### src/rtl/cpu_run_ctrl.sv
// cpu_run_ctrl
//   Run/halt/step sequencer for the pipelined RISC-V CPU. It owns the CPU's
//   active-high reset and its clock-enable, watches the fetch PC for a single
//   breakpoint, and counts cycles in which the CPU was allowed to advance.
//
// Ports
//   clk, rst           system clock, asynchronous active-low reset
//   cmd_valid/ready    command handshake (accepted on valid & ready at posedge)
//   cmd_op             0 HALT, 1 RUN, 2 STEP, 3 RESET_CPU
//   cmd_count          STEP length in enabled cycles (0 behaves as 1)
//   bp_en, bp_addr     PC breakpoint
//   pc                 CPU fetch PC
//   cpu_en             CPU clock-enable (combinational)
//   cpu_rst            CPU reset (registered)
//   halted             sequencer is in HALTED
//   halt_cause         0 command, 1 breakpoint, 2 step done, 3 boot
//   cycle_count        number of cycles with cpu_en = 1 (wraps)
module cpu_run_ctrl #(
   parameter int RST_CYCLES = 4,
   parameter bit BOOT_RUN   = 1'b1,
   parameter int CNT_W      = 16
) (
   input  logic             clk,
   input  logic             rst,
   input  logic             cmd_valid,
   output logic             cmd_ready,
   input  logic [1:0]       cmd_op,
   input  logic [CNT_W-1:0] cmd_count,
   input  logic             bp_en,
   input  logic [31:0]      bp_addr,
   input  logic [31:0]      pc,
   output logic             cpu_en,
   output logic             cpu_rst,
   output logic             halted,
   output logic [1:0]       halt_cause,
   output logic [31:0]      cycle_count
);

   localparam int             RCW      = (RST_CYCLES > 1) ? $clog2(RST_CYCLES) : 1;
   localparam logic [RCW-1:0] RST_LOAD = RCW'(RST_CYCLES - 1);

   localparam logic [1:0] OP_HALT  = 2'd0;
   localparam logic [1:0] OP_RUN   = 2'd1;
   localparam logic [1:0] OP_STEP  = 2'd2;
   localparam logic [1:0] OP_RESET = 2'd3;

   localparam logic [1:0] HC_CMD  = 2'd0;
   localparam logic [1:0] HC_BP   = 2'd1;
   localparam logic [1:0] HC_STEP = 2'd2;
   localparam logic [1:0] HC_BOOT = 2'd3;

   typedef enum logic [1:0] {S_CPU_RESET, S_HALTED, S_RUN, S_STEP} state_t;

   state_t           state_q, state_d;
   logic [RCW-1:0]   rst_cnt_q, rst_cnt_d;
   logic             cpu_rst_q, cpu_rst_d;
   logic [1:0]       cause_q, cause_d;
   logic [CNT_W-1:0] step_q, step_d;
   logic             skip_q, skip_d;
   logic             boot_q, boot_d;
   logic [31:0]      cyc_q;
   logic             clr_cnt;
   logic             acc;
   logic             bp_hit;

   always_comb begin
      state_d   = state_q;
      rst_cnt_d = rst_cnt_q;
      cpu_rst_d = cpu_rst_q;
      cause_d   = cause_q;
      step_d    = step_q;
      skip_d    = skip_q;
      boot_d    = boot_q;
      clr_cnt   = 1'b0;
      cpu_en    = 1'b0;
      cmd_ready = (state_q != S_CPU_RESET);
      acc       = cmd_valid & cmd_ready;
      // skip lets a RUN issued while parked on the breakpoint get past it once
      bp_hit    = bp_en & (pc == bp_addr) & ~skip_q;

      // RESET_CPU outranks everything else that can happen on the same edge
      if (acc && cmd_op == OP_RESET) begin
         state_d   = S_CPU_RESET;
         rst_cnt_d = RST_LOAD;
         cpu_rst_d = 1'b1;
         clr_cnt   = 1'b1;
         boot_d    = 1'b0;
      end

      unique case (state_q)
         S_CPU_RESET: begin
            if (rst_cnt_q == '0) begin
               cpu_rst_d = 1'b0;
               boot_d    = 1'b0;
               if (boot_q && BOOT_RUN) begin
                  state_d = S_RUN;
               end else begin
                  state_d = S_HALTED;
                  cause_d = boot_q ? HC_BOOT : HC_CMD;
               end
            end else begin
               rst_cnt_d = rst_cnt_q - 1'b1;
            end
         end
         S_HALTED: begin
            if (acc && cmd_op == OP_RUN) begin
               state_d = S_RUN;
               skip_d  = 1'b1;
            end else if (acc && cmd_op == OP_STEP) begin
               state_d = S_STEP;
               step_d  = (cmd_count == '0) ? CNT_W'(1) : cmd_count;
            end
         end
         S_RUN: begin
            cpu_en = ~bp_hit;
            skip_d = 1'b0;
            if (!(acc && cmd_op == OP_RESET)) begin
               if (acc && cmd_op == OP_HALT) begin
                  state_d = S_HALTED;
                  cause_d = HC_CMD;
               end else if (bp_hit) begin
                  state_d = S_HALTED;
                  cause_d = HC_BP;
               end
            end
         end
         S_STEP: begin
            cpu_en = 1'b1;
            step_d = step_q - 1'b1;
            if (!(acc && cmd_op == OP_RESET)) begin
               if (acc && cmd_op == OP_HALT) begin
                  state_d = S_HALTED;
                  cause_d = HC_CMD;
                  step_d  = '0;
               end else if (step_q <= CNT_W'(1)) begin
                  state_d = S_HALTED;
                  cause_d = HC_STEP;
                  step_d  = '0;
               end
            end
         end
         default: ;
      endcase
   end

   always_ff @(posedge clk or negedge rst) begin
      if (!rst) begin
         state_q   <= S_CPU_RESET;
         rst_cnt_q <= RST_LOAD;
         cpu_rst_q <= 1'b1;
         cause_q   <= HC_BOOT;
         step_q    <= '0;
         skip_q    <= 1'b0;
         boot_q    <= 1'b1;
      end else begin
         state_q   <= state_d;
         rst_cnt_q <= rst_cnt_d;
         cpu_rst_q <= cpu_rst_d;
         cause_q   <= cause_d;
         step_q    <= step_d;
         skip_q    <= skip_d;
         boot_q    <= boot_d;
      end
   end

   // Counter is only written when it changes, so it holds otherwise.
   always_ff @(posedge clk or negedge rst) begin
      if (!rst) begin
         cyc_q <= '0;
      end else if (clr_cnt) begin
         cyc_q <= '0;
      end else if (cpu_en) begin
         cyc_q <= cyc_q + 32'd1;
      end
   end

   assign cpu_rst     = cpu_rst_q;
   assign halted      = (state_q == S_HALTED);
   assign halt_cause  = cause_q;
   assign cycle_count = cyc_q;

endmodule

### config.mk
export PLATFORM = asap7
export DESIGN_NAME = cpu_run_ctrl
export DESIGN_NICKNAME = d
export VERILOG_FILES = /design/src/rtl/cpu_run_ctrl.sv
export SDC_FILE = /design/constraint.sdc
export NUM_CORES = 1
export LEC_CHECK = 0
export ABC_AREA = 1
export BUFFER_PORTS_ARGS = -buffer_cell BUFx2_ASAP7_75t_R
export CORE_UTILIZATION = 40
export CORNER = WC
export CTS_CLUSTER_DIAMETER = 20
export DETAILED_ROUTE_END_ITERATION = 8
export PLACE_DENSITY = 0.62
export SLEW_MARGIN = 40
export SYNTH_ARGS = -nofsm -noshare
export SYNTH_HDL_FRONTEND = slang
export SYNTH_SLANG_ARGS = --single-unit
### constraint.sdc
# times in ps, capacitances in fF
create_clock -name clk -period 460 [get_ports clk]
set_input_delay 46 -clock clk [delete_from_list [all_inputs] [get_ports clk]]
set_output_delay 46 -clock clk [all_outputs]
set_load 2 [all_outputs]
==> results of run 1 <==
==> worst paths after layout <==
kind,startpoint,endpoint,slack (ps),cells past startpoint
max,cycle_count[9]$_DFFE_PN0P_,cycle_count[30]$_DFFE_PN0P_,2,7
max reg2reg,cycle_count[9]$_DFFE_PN0P_,cycle_count[30]$_DFFE_PN0P_,2,7
min reg2reg,halt_cause[0]$_DFFE_PN1P_,halt_cause[0]$_DFFE_PN1P_,86,1
min in group asynchronous,rst,cycle_count[13]$_DFFE_PN0P_,21,4
min,cmd_count[13],step_q[13]$_DFFE_PN0P_,8,4
max in group asynchronous,rst,boot_q$_DFF_PN1_,356,5
==> layout make-up <==
| class | instances | area, um2 | share of cell area |
|---|---|---|---|
| inverters | 112 | 5.18 | 0.0517 |
| flip-flops and latches | 57 | 21.6 | 0.216 |
| clock buffers | 15 | 1.79 | 0.0179 |
| well taps | 100 | 2.92 | 0.0291 |
| clock inverters | 1 | 0.0729 | 0.000728 |
| multi-input cells | 431 | 49.5 | 0.495 |
| repair buffers | 201 | 16.5 | 0.165 |
| tie cells | 57 | 2.49 | 0.0249 |
==> critical path, cell delays in order, from the launching register on <==
cell	delay, ps
DFFASRHQNx1	103
INVx2	32
AND4x1	73
AND4x1	104
NAND3x1	40
NOR2x1	31
AOI21x1	23
NOR2x1	18
==> power groups by stage <==
stage	logic, W	registers, W	clock network, W
floorplan	0.000220	0.000170	0
global route	0.000345	0.000166	0.000104
global placement	0.000296	0.000166	0
finish	0.000329	0.000164	0.0000992
CTS	0.000309	0.000164	0.000100
detailed placement	0.000301	0.000166	0
==> synth_stat cells <==
cell,instances
INVx6,1
AOI21x1,41
AO221x1,1
BUFx3,5
OR4x1,2
AO21x1,14
AND2x4,1
INVx1,101
AND4x1,9
XNOR2x2,10
AND5x1,1
NOR2x1,66
AO32x1,1
NAND2x2,3
AOI22x1,16
TIEHIx1,1
AND3x1,22
XOR2x2,22
OR5x1,1
INVx2,10
OA22x2,2
NOR2x2,5
OA21x2,8
AND2x2,13
NAND3x2,1
OAI22x1,8
AND3x4,1
OA211x2,1
DFFASRHQNx1,57
OR3x1,6
OAI21x1,35
NOR3x2,1
NOR3x1,6
BUFx2,7
NAND3x1,33
OR2x2,2
BUFx6f,5
NAND2x1,99
==> through the flow <==
stage	setup TNS (ps)	hold WS, ps	util	setup WS (ps)	cells
after floorplan	-3.87	3.16	-	-3.87	674
after global placement	-9.70	84.4	0.500	-7.83	926
after detailed placement	-43.2	51.8	0.503	-15.1	928
after CTS	-7.69	5.36	0.521	-7.69	963
after global routing	-394	4.74	0.539	-17.2	974
final	0	7.86	0.539	2.39	974
==> state kept, by name (all words and copies together), names as in the netlist <==
register and flops:
step_q 16, halt_cause 2, rst_cnt_q 2, skip_q 1, cycle_count 32, cpu_rst 1
state_q 2, boot_q 1
==> routing by layer <==
metal | up-vias | GRT usage
M1 | 2419 | -
M2 | 3317 | 0.193
M3 | 304 | 0.168
M4 | 83 | 0.0310
M5 | 0 | 0.0261
M6 | 0 | 0
M7 | - | 0
==> kinds of logic after synthesis <==
group                     count (synthesis)  synth area share
xor gates and xnor gates                 32            0.0670
and+or+nand+nor                         272             0.365
DFF                                      57             0.282
other                                     1          0.000571
buffers and inverters                   129            0.0887
AOI/OAI and AO/OA                       127             0.197
==> timing repair <==
action / in CTS / in global routing
endpoints found under the hold margin: 22 / 0
resized for setup: 6 / 35
cloned: 0 / 2
endpoints found under the setup margin: 10 / 38
setup buffers: 5 / 9
hold buffers: 14 / 0
pin swaps: 5 / 18
==> run metrics, run 1 <==
status=completed; Fillers=1024; Logic pwr share=0.555; global-route wire length before repair=2.77 mm; drt pass-1 iters=3; Routed WL=1.74 mm; CTS Root Cell=BUFx4; Max Root-Sink Buffers=2; clock slew at reported path FFs=31 ps; top sig layer=M5; Arr. time, crit path=520 ps; worst setup path category=reg -> reg; Period minus WS final=458 ps; Global Route Usage Sum=0.0856; number of CTS-inserted buffers=9; WL M2=657 um; CTS Sinks=57; # Max-Cap Violations=0; diode count=0; pin count of the biggest net entering global routing=25; P per Cell Area=5910 nW/um2; Setup Skew=6.11 ps; DR vias=6123; # setup viols final=0; share of cells above drive strength 1=0.356; fin crit share=0.995; Seq/Total Area, Yosys=0.282; Detail Route Antenna Nets=0; Post-layout nets=955; Seq pwr share=0.277; synthesis-stage register bit count=57; clock power share=0.168; critical path required time=522 ps; NetSw=0.000253 W; Ports=124; hpwl dp=1.41 mm; gp weighted congestion=0.572; fin. max-slew vios=0; worst hold-check path type=in -> reg; sw frac=0.428; RSZ-0062 raised after global routing=yes; maximum vdd drop=2.04 mV; Mapped Cells=618; Synth area leader=DFFASRHQNx1; Avg Cell Area, Syn=0.124 um2; DR WL M4=153 um; Worst Tran Pin Value=125 ps; Die Wd=15.8 um; Worst Setup End Kind=flop; worst skew pair latency=91 ps; final hold vios=0; wire length on M3=833 um; Mapped Area=76.6 um2; core footprint=186 um2; final instance area=100 um2; Leak=1070 nW; max frequency=2190 MHz; DIE HEIGHT=15.8 um; Iteration-0 DRC Markers=83; Row Count=50; DR vias/cell=6.29; Critical Path Fanout Max=7; Initial Utilization=0.412; drt drc=0; Port Buffers=123; most common cell after layout, fill and taps aside=BUFx2; Placed Area=93.4 um2; CTS tree=done; internal power=0.000338 W; Syn-to-layout area delta=30.8%; Netlist cell types=38; Worst setup SP type=flop; Total Power=0.000592 W; most frequent cells in the layout=BUFx2 (179), INVx1 (100), NAND2x1 (98); GRT overflow=0; die area=251 um2; share of the synthesized area in the top cell type=0.282; Synth Warn #=1; Routed WL per cell=1.79 um; max_slew headroom=0.609; main area contributors after synthesis=DFFASRHQNx1 (28%), NAND2x1 (11%), NOR2x1 (7.5%); number of H-tree levels=3; vias in the first global route=6001
No activity file was read; power rests on OpenSTA's default activity.
==> run 2: changes to the inputs <==
--- a/config.mk
+++ b/config.mk
@@ -12,7 +12,7 @@
 export CTS_CLUSTER_DIAMETER = 20
 export DETAILED_ROUTE_END_ITERATION = 8
 export PLACE_DENSITY = 0.62
-export SLEW_MARGIN = 40
+export SLEW_MARGIN = 20
 export SYNTH_ARGS = -nofsm -noshare
 export SYNTH_HDL_FRONTEND = slang
 export SYNTH_SLANG_ARGS = --single-unit
==> constraint.sdc (replaced) <==
# times in ps, capacitances in fF
create_clock -name clk -period 395 [get_ports clk]
set_input_delay 39.5 -clock clk [delete_from_list [all_inputs] [get_ports clk]]
set_output_delay 39.5 -clock clk [all_outputs]
set_load 2 [all_outputs]
==> run 2 against run 1 <==
  * Largest power group unchanged
  * Sequential cell count unchanged
  * The flow now finishes with violations (setup timing)
  * Sequential share of layout area down 1.2 points
  * Design area up 5.9%
  * Clock power up 14%
  * Sequential power up 14%
  * Routed wire length up 3.0%
  * Critical endpoint is now step_q[3]$_DFFE_PN0P_
  * Clock skew up 0.068 ps
==> run metrics, run 2 (same netlist as run 1, synthesis figures left out) <==
CTS Root Cell=BUFx4; critical path required time=453 ps; CP max stage delay=100 ps; clock slew at reported path FFs=31 ps; max_slew headroom=0.474; gp weighted congestion=0.578; Routed WL=1.79 mm; worst slack at placement=-57.6 ps; final instance area=106 um2; Arr. time, crit path=517 ps; Worst Setup End Kind=flop; failing checks=setup timing; global-route wire length before repair=2.98 mm; fin crit share=1.16; most frequent cells in the layout=BUFx2 (227), INVx1 (98), NAND2x1 (97); fin. max-slew vios=0; vias in the first global route=6612; CTS Sinks=57; Port Buffers=123; maximum vdd drop=2.52 mV; die area=251 um2; Setup Skew=6.17 ps; # setup viols final=55; Worst setup SP type=flop; Routed WL per cell=1.71 um; pin count of the biggest net entering global routing=31; Detail Route Antenna Nets=0; Row Count=50; P per Cell Area=6760 nW/um2; Critical Path Fanout Max=6; Die Wd=15.8 um; crit-path cells=BUFx3 > AND2x4 > INVx6 > NAND2x2 > OR3x1 > NOR2x2 > AOI21x1 > INVx2 > BUFx6f > AOI22x1 > OAI22x1; number of CTS-inserted buffers=9; Iteration-0 DRC Markers=113; Util after Layout=0.570; status=finished with violations; most common cell after layout, fill and taps aside=BUFx2; drt drc=0; Worst Tran Pin Value=168 ps; Syn-to-layout area delta=38.5%; DR vias=6426; worst skew pair latency=91 ps; Slowest cell on crit path=DFFASRHQNx1; core footprint=186 um2; drt pass-1 iters=2; DR vias/cell=6.12; setup ws final=-64.3 ps; max reg flops=32; Global Route Usage Sum=0.0912; Placed Area=101 um2; number of H-tree levels=3; hpwl dp=1.49 mm; Ports=124; CTS tree=done; Fillers=1012; Initial Utilization=0.412; Leak=1240 nW; GRT overflow=0; share of cells above drive strength 1=0.408; Max Root-Sink Buffers=2; worst hold-check path type=in -> reg; Total Power=0.000717 W; # Max-Cap Violations=0; Post-layout nets=1031; Hold WS=3.32 ps; DIE HEIGHT=15.8 um; diode count=0; Period minus WS final=459 ps; RSZ-0062 raised after global routing=yes; worst setup path category=reg -> reg; final hold vios=0; max frequency=2180 MHz
run 2: final timing paths:
kind / slack [ps] / cells past startpoint / end / startpoint
worst max-delay path: -64 / 11 / step_q[3]$_DFFE_PN0P_ / state_q[0]$_DFF_PN0_
worst min-delay path: 3 / 4 / step_q[13]$_DFFE_PN0P_ / cmd_count[13]
worst max register to register: -64 / 11 / step_q[3]$_DFFE_PN0P_ / state_q[0]$_DFF_PN0_
worst min register to register: 87 / 1 / halt_cause[0]$_DFFE_PN1P_ / halt_cause[0]$_DFFE_PN1P_
max in group asynchronous: 251 / 4 / step_q[12]$_DFFE_PN0P_ / rst
min in group asynchronous: 12 / 3 / cycle_count[25]$_DFFE_PN0P_ / rst
run 2: critical path: cells and delay by family, from the launching register on:
family,cells,cell delay (ps)
AO/OA/AOI/OAI,3,70
buffers and inverters,4,128
flip-flops,1,100
AND/OR/NAND/NOR,4,125
run 2: where the power goes:
group          switching (W)  total, W  internal [W]
combinational       0.000224  0.000416      0.000191
clock              0.0000534  0.000113     0.0000598
sequential         0.0000252  0.000187      0.000162
run 2: final cells by class:
cell class	instances	area, um2	share of cell area
Tie cell	57	2.49	0.0235
Sequential cell	57	21.6	0.204
Timing Repair Buffer	277	23.2	0.218
Inverter	112	5.21	0.0491
Clock inverter	3	0.248	0.00234
Clock buffer	13	1.57	0.0148
Multi-Input combinational cell	431	48.8	0.461
Tap cell	100	2.92	0.0275
run 2: metal layers:
layer / vias to the layer above / GRT usage / routed length (um) / part of all wire
M4: 81 / 0.0270 / 138 / 0.077
M2: 3459 / 0.201 / 688 / 0.38
M6: 0 / 0 / 0 / 0
M5: 0 / 0.0253 / 90 / 0.050
M3: 311 / 0.189 / 874 / 0.49
M7: - / 0 / 0 / 0
M1: 2575 / - / - / -
run 2: what timing repair did:
| action | in CTS | in global routing |
|---|---|---|
| resized for setup | 27 | 10 |
| gates cloned | 1 | 0 |
| setup buffers | 11 | 3 |
| hold endpoints to repair | 40 | 0 |
| endpoints found under the setup margin | 56 | 58 |
| pin swaps | 10 | 12 |
| hold buffers | 14 | 0 |
run 2: stage by stage:
stage	TNS (ps)	cells
after floorplan	-1885	674
after global placement	-1357	1007
after detailed placement	-1601	1007
after CTS	-2610	1048
after global routing	-3570	1050
final	-2654	1050
==> run 3: changes to the inputs <==
--- a/config.mk
+++ b/config.mk
@@ -5,14 +5,15 @@
 export SDC_FILE = /design/constraint.sdc
 export NUM_CORES = 1
 export LEC_CHECK = 0
-export ABC_AREA = 1
 export BUFFER_PORTS_ARGS = -buffer_cell BUFx2_ASAP7_75t_R
 export CORE_UTILIZATION = 40
 export CORNER = WC
+export CTS_BUF_LIST = BUFx8_ASAP7_75t_R
 export CTS_CLUSTER_DIAMETER = 20
 export DETAILED_ROUTE_END_ITERATION = 8
-export PLACE_DENSITY = 0.62
+export PLACE_DENSITY = 0.64
 export SLEW_MARGIN = 20
 export SYNTH_ARGS = -nofsm -noshare
 export SYNTH_HDL_FRONTEND = slang
 export SYNTH_SLANG_ARGS = --single-unit
+export TNS_END_PERCENT = 20
==> run 3 against run 2 <==
  * The run still ends with setup timing unresolved
  * Global-route usage fell by 0.52 points
  * Routed wire length is 22% lower
  * Register-to-register slack worse by 110 ps
  * Setup slack got worse by 110 ps
  * First-iteration DRC count rose by 9.7%
==> run metrics, run 3 <==
status=finished with violations; failing checks=setup timing; global-route wire length before repair=2.21 mm; worst skew pair latency=74 ps; max_slew headroom=0.351; worst setup path category=reg -> reg; setup ws final=-178 ps; max frequency=1740 MHz; core footprint=143 um2; Seq/Total Area, Yosys=0.370; Avg Cell Area, Syn=0.133 um2; share of the synthesized area in the top cell type=0.370; main area contributors after synthesis=DFFASRHQNx1 (37%), AO21x1 (7.0%), XOR2x2 (4.9%); Worst Tran Pin Value=208 ps; DR WL M4=162 um; synthesis-stage register bit count=57; fin crit share=1.45; most common cell after layout, fill and taps aside=BUFx2; critical path required time=438 ps; r2r setup slk=-178 ps; crit-path cells=OR5x2 > OR4x2 > OR3x2 > OR5x1 > OR4x1 > OAI21x1 > AND3x2; Detail Route Antenna Nets=0; DR vias/cell=6.50; Arr. time, crit path=617 ps; wire length on M3=681 um; CTS tree=done; Ports=124; Row Count=44; CTS Root Cell=BUFx8; Worst Setup End Kind=flop; Fillers=810; P per Cell Area=7080 nW/um2; worst hold-check path type=in -> async; setup TNS=-4351 ps; DIE HEIGHT=14.1 um; DR vias=5218; Netlist cell types=36; Hold WS=20.2 ps; die area=198 um2; Syn-to-layout area delta=41.1%; Critical Path Fanout Max=4; Port Buffers=123; drt pass-1 iters=4; fin. max-slew vios=0; CP max stage delay=92 ps; Routed WL=1.40 mm; maximum vdd drop=2.70 mV; Post-layout nets=796; clock slew at reported path FFs=21 ps; Total Power=0.000583 W; Placed Area=77.6 um2; crit-path leading delay family=simple AND/OR/NAND/NOR gates; final instance area=82.3 um2; RSZ-0062 raised after global routing=yes; Post-synth top cells=DFFASRHQNx1 (57), INVx1 (55), AO21x1 (47); Synth area leader=DFFASRHQNx1; Synth async-reset ratio=1.00; gp weighted congestion=0.545; Worst setup SP type=flop; Mapped Cells=439; ys flop type=DFFASRHQNx1; Die Wd=14.1 um; Bufs and invs on worst path=0; Iteration-0 DRC Markers=124; most frequent cell after synthesis=DFFASRHQNx1; CTS Sinks=57; drt drc=0; WL M2=502 um; Synth Warn #=1; Setup Skew=3.87 ps; Period minus WS final=573 ps; # setup viols final=51; Leak=979 nW; most frequent cells in the layout=BUFx2 (211), DFFASRHQNx1 (57), TIEHIx1 (57); Routed WL per cell=1.75 um; top sig layer=M5; GRT overflow=0; share of cells above drive strength 1=0.487; number of H-tree levels=3; Slowest cell on crit path=OR5x2; # Max-Cap Violations=0; hpwl dp=1.10 mm; vias in the first global route=4982; Mapped Area=58.3 um2; Initial Utilization=0.408; Global Route Usage Sum=0.0860; number of CTS-inserted buffers=9; diode count=0; max reg flops=32; Max Root-Sink Buffers=2; pin count of the biggest net entering global routing=39; final hold vios=0
==> run 3: final cells by class <==
class | instances | area, um2 | share of cell area
timing repair inverter | 1 | 0.0875 | 0.00106
tap | 88 | 2.57 | 0.0312
clock inverter | 1 | 0.0583 | 0.000709
clock buffer | 15 | 2.62 | 0.0319
sequential | 57 | 21.6 | 0.263
inverter | 55 | 2.48 | 0.0301
timing repair buffer | 240 | 18.5 | 0.224
tie | 57 | 2.49 | 0.0303
multi-input combinational | 289 | 31.9 | 0.388
==> run 3: logic make-up after synthesis <==
kind of cell	Yosys count	synth area share
compound gates	120	0.227
xor+xnor	32	0.0880
buf+inv	92	0.0897
flops	57	0.370
other cells	1	0.000750
simple gates	137	0.224
==> run 3: final timing paths <==
check,start,end,cells past startpoint
worst min-delay path,rst,cycle_count[31]$_DFFE_PN0P_,2
worst min register to register,cpu_rst$_DFF_PN1_,cpu_rst$_DFF_PN1_,1
worst max register to register,cycle_count[0]$_DFFE_PN0P_,cycle_count[31]$_DFFE_PN0P_,7
max in group asynchronous,rst,cycle_count[11]$_DFFE_PN0P_,3
worst max-delay path,cycle_count[0]$_DFFE_PN0P_,cycle_count[31]$_DFFE_PN0P_,7
min in group clk,cmd_count[9],step_q[9]$_DFFE_PN0P_,3
==> run 3: worst reg2reg max path: stages (launching register included) <==
cell	delay [ps]
DFFASRHQNx1	91
OR5x2	92
OR4x2	69
OR3x2	59
OR5x1	92
OR4x1	76
OAI21x1	22
AND3x2	42
==> run 3: repair_timing <==
item / 4_1_cts / 5_1_grt
gates cloned: 0 / 1
resized for setup: 15 / 23
endpoints found under the hold margin: 1 / 0
pin swaps: 21 / 25
hold buffers: 1 / 0
setup buffers: 1 / 11
endpoints found under the setup margin: 53 / 53
==> run 3: per-layer routing <==
| metal | global-route usage | vias to the layer above |
|---|---|---|
| M7 | 0 | - |
| M2 | 0.181 | 2804 |
| M6 | 0 | 0 |
| M5 | 0.0294 | 0 |
| M1 | - | 2034 |
| M3 | 0.171 | 318 |
| M4 | 0.0397 | 62 |
==> run 3: where the power goes <==
group	switching [W]	total, W	leakage [nW]	internal (W)
logic	0.000128	0.000269	814	0.000140
registers	0.0000194	0.000163	115	0.000144
clock network	0.0000503	0.000151	50.2	0.000100
==> run 3: stage by stage <==
| stage | utilization | instances | setup WS [ps] |
|---|---|---|---|
| 5_1_grt | 0.575 | 803 | -187 |
| 2_1_floorplan | - | 495 | -231 |
| 3_3_place_gp | 0.542 | 773 | -172 |
| 6_report | 0.575 | 803 | -178 |
| 3_5_place_dp | 0.542 | 773 | -174 |
| 4_1_cts | 0.564 | 791 | -173 |
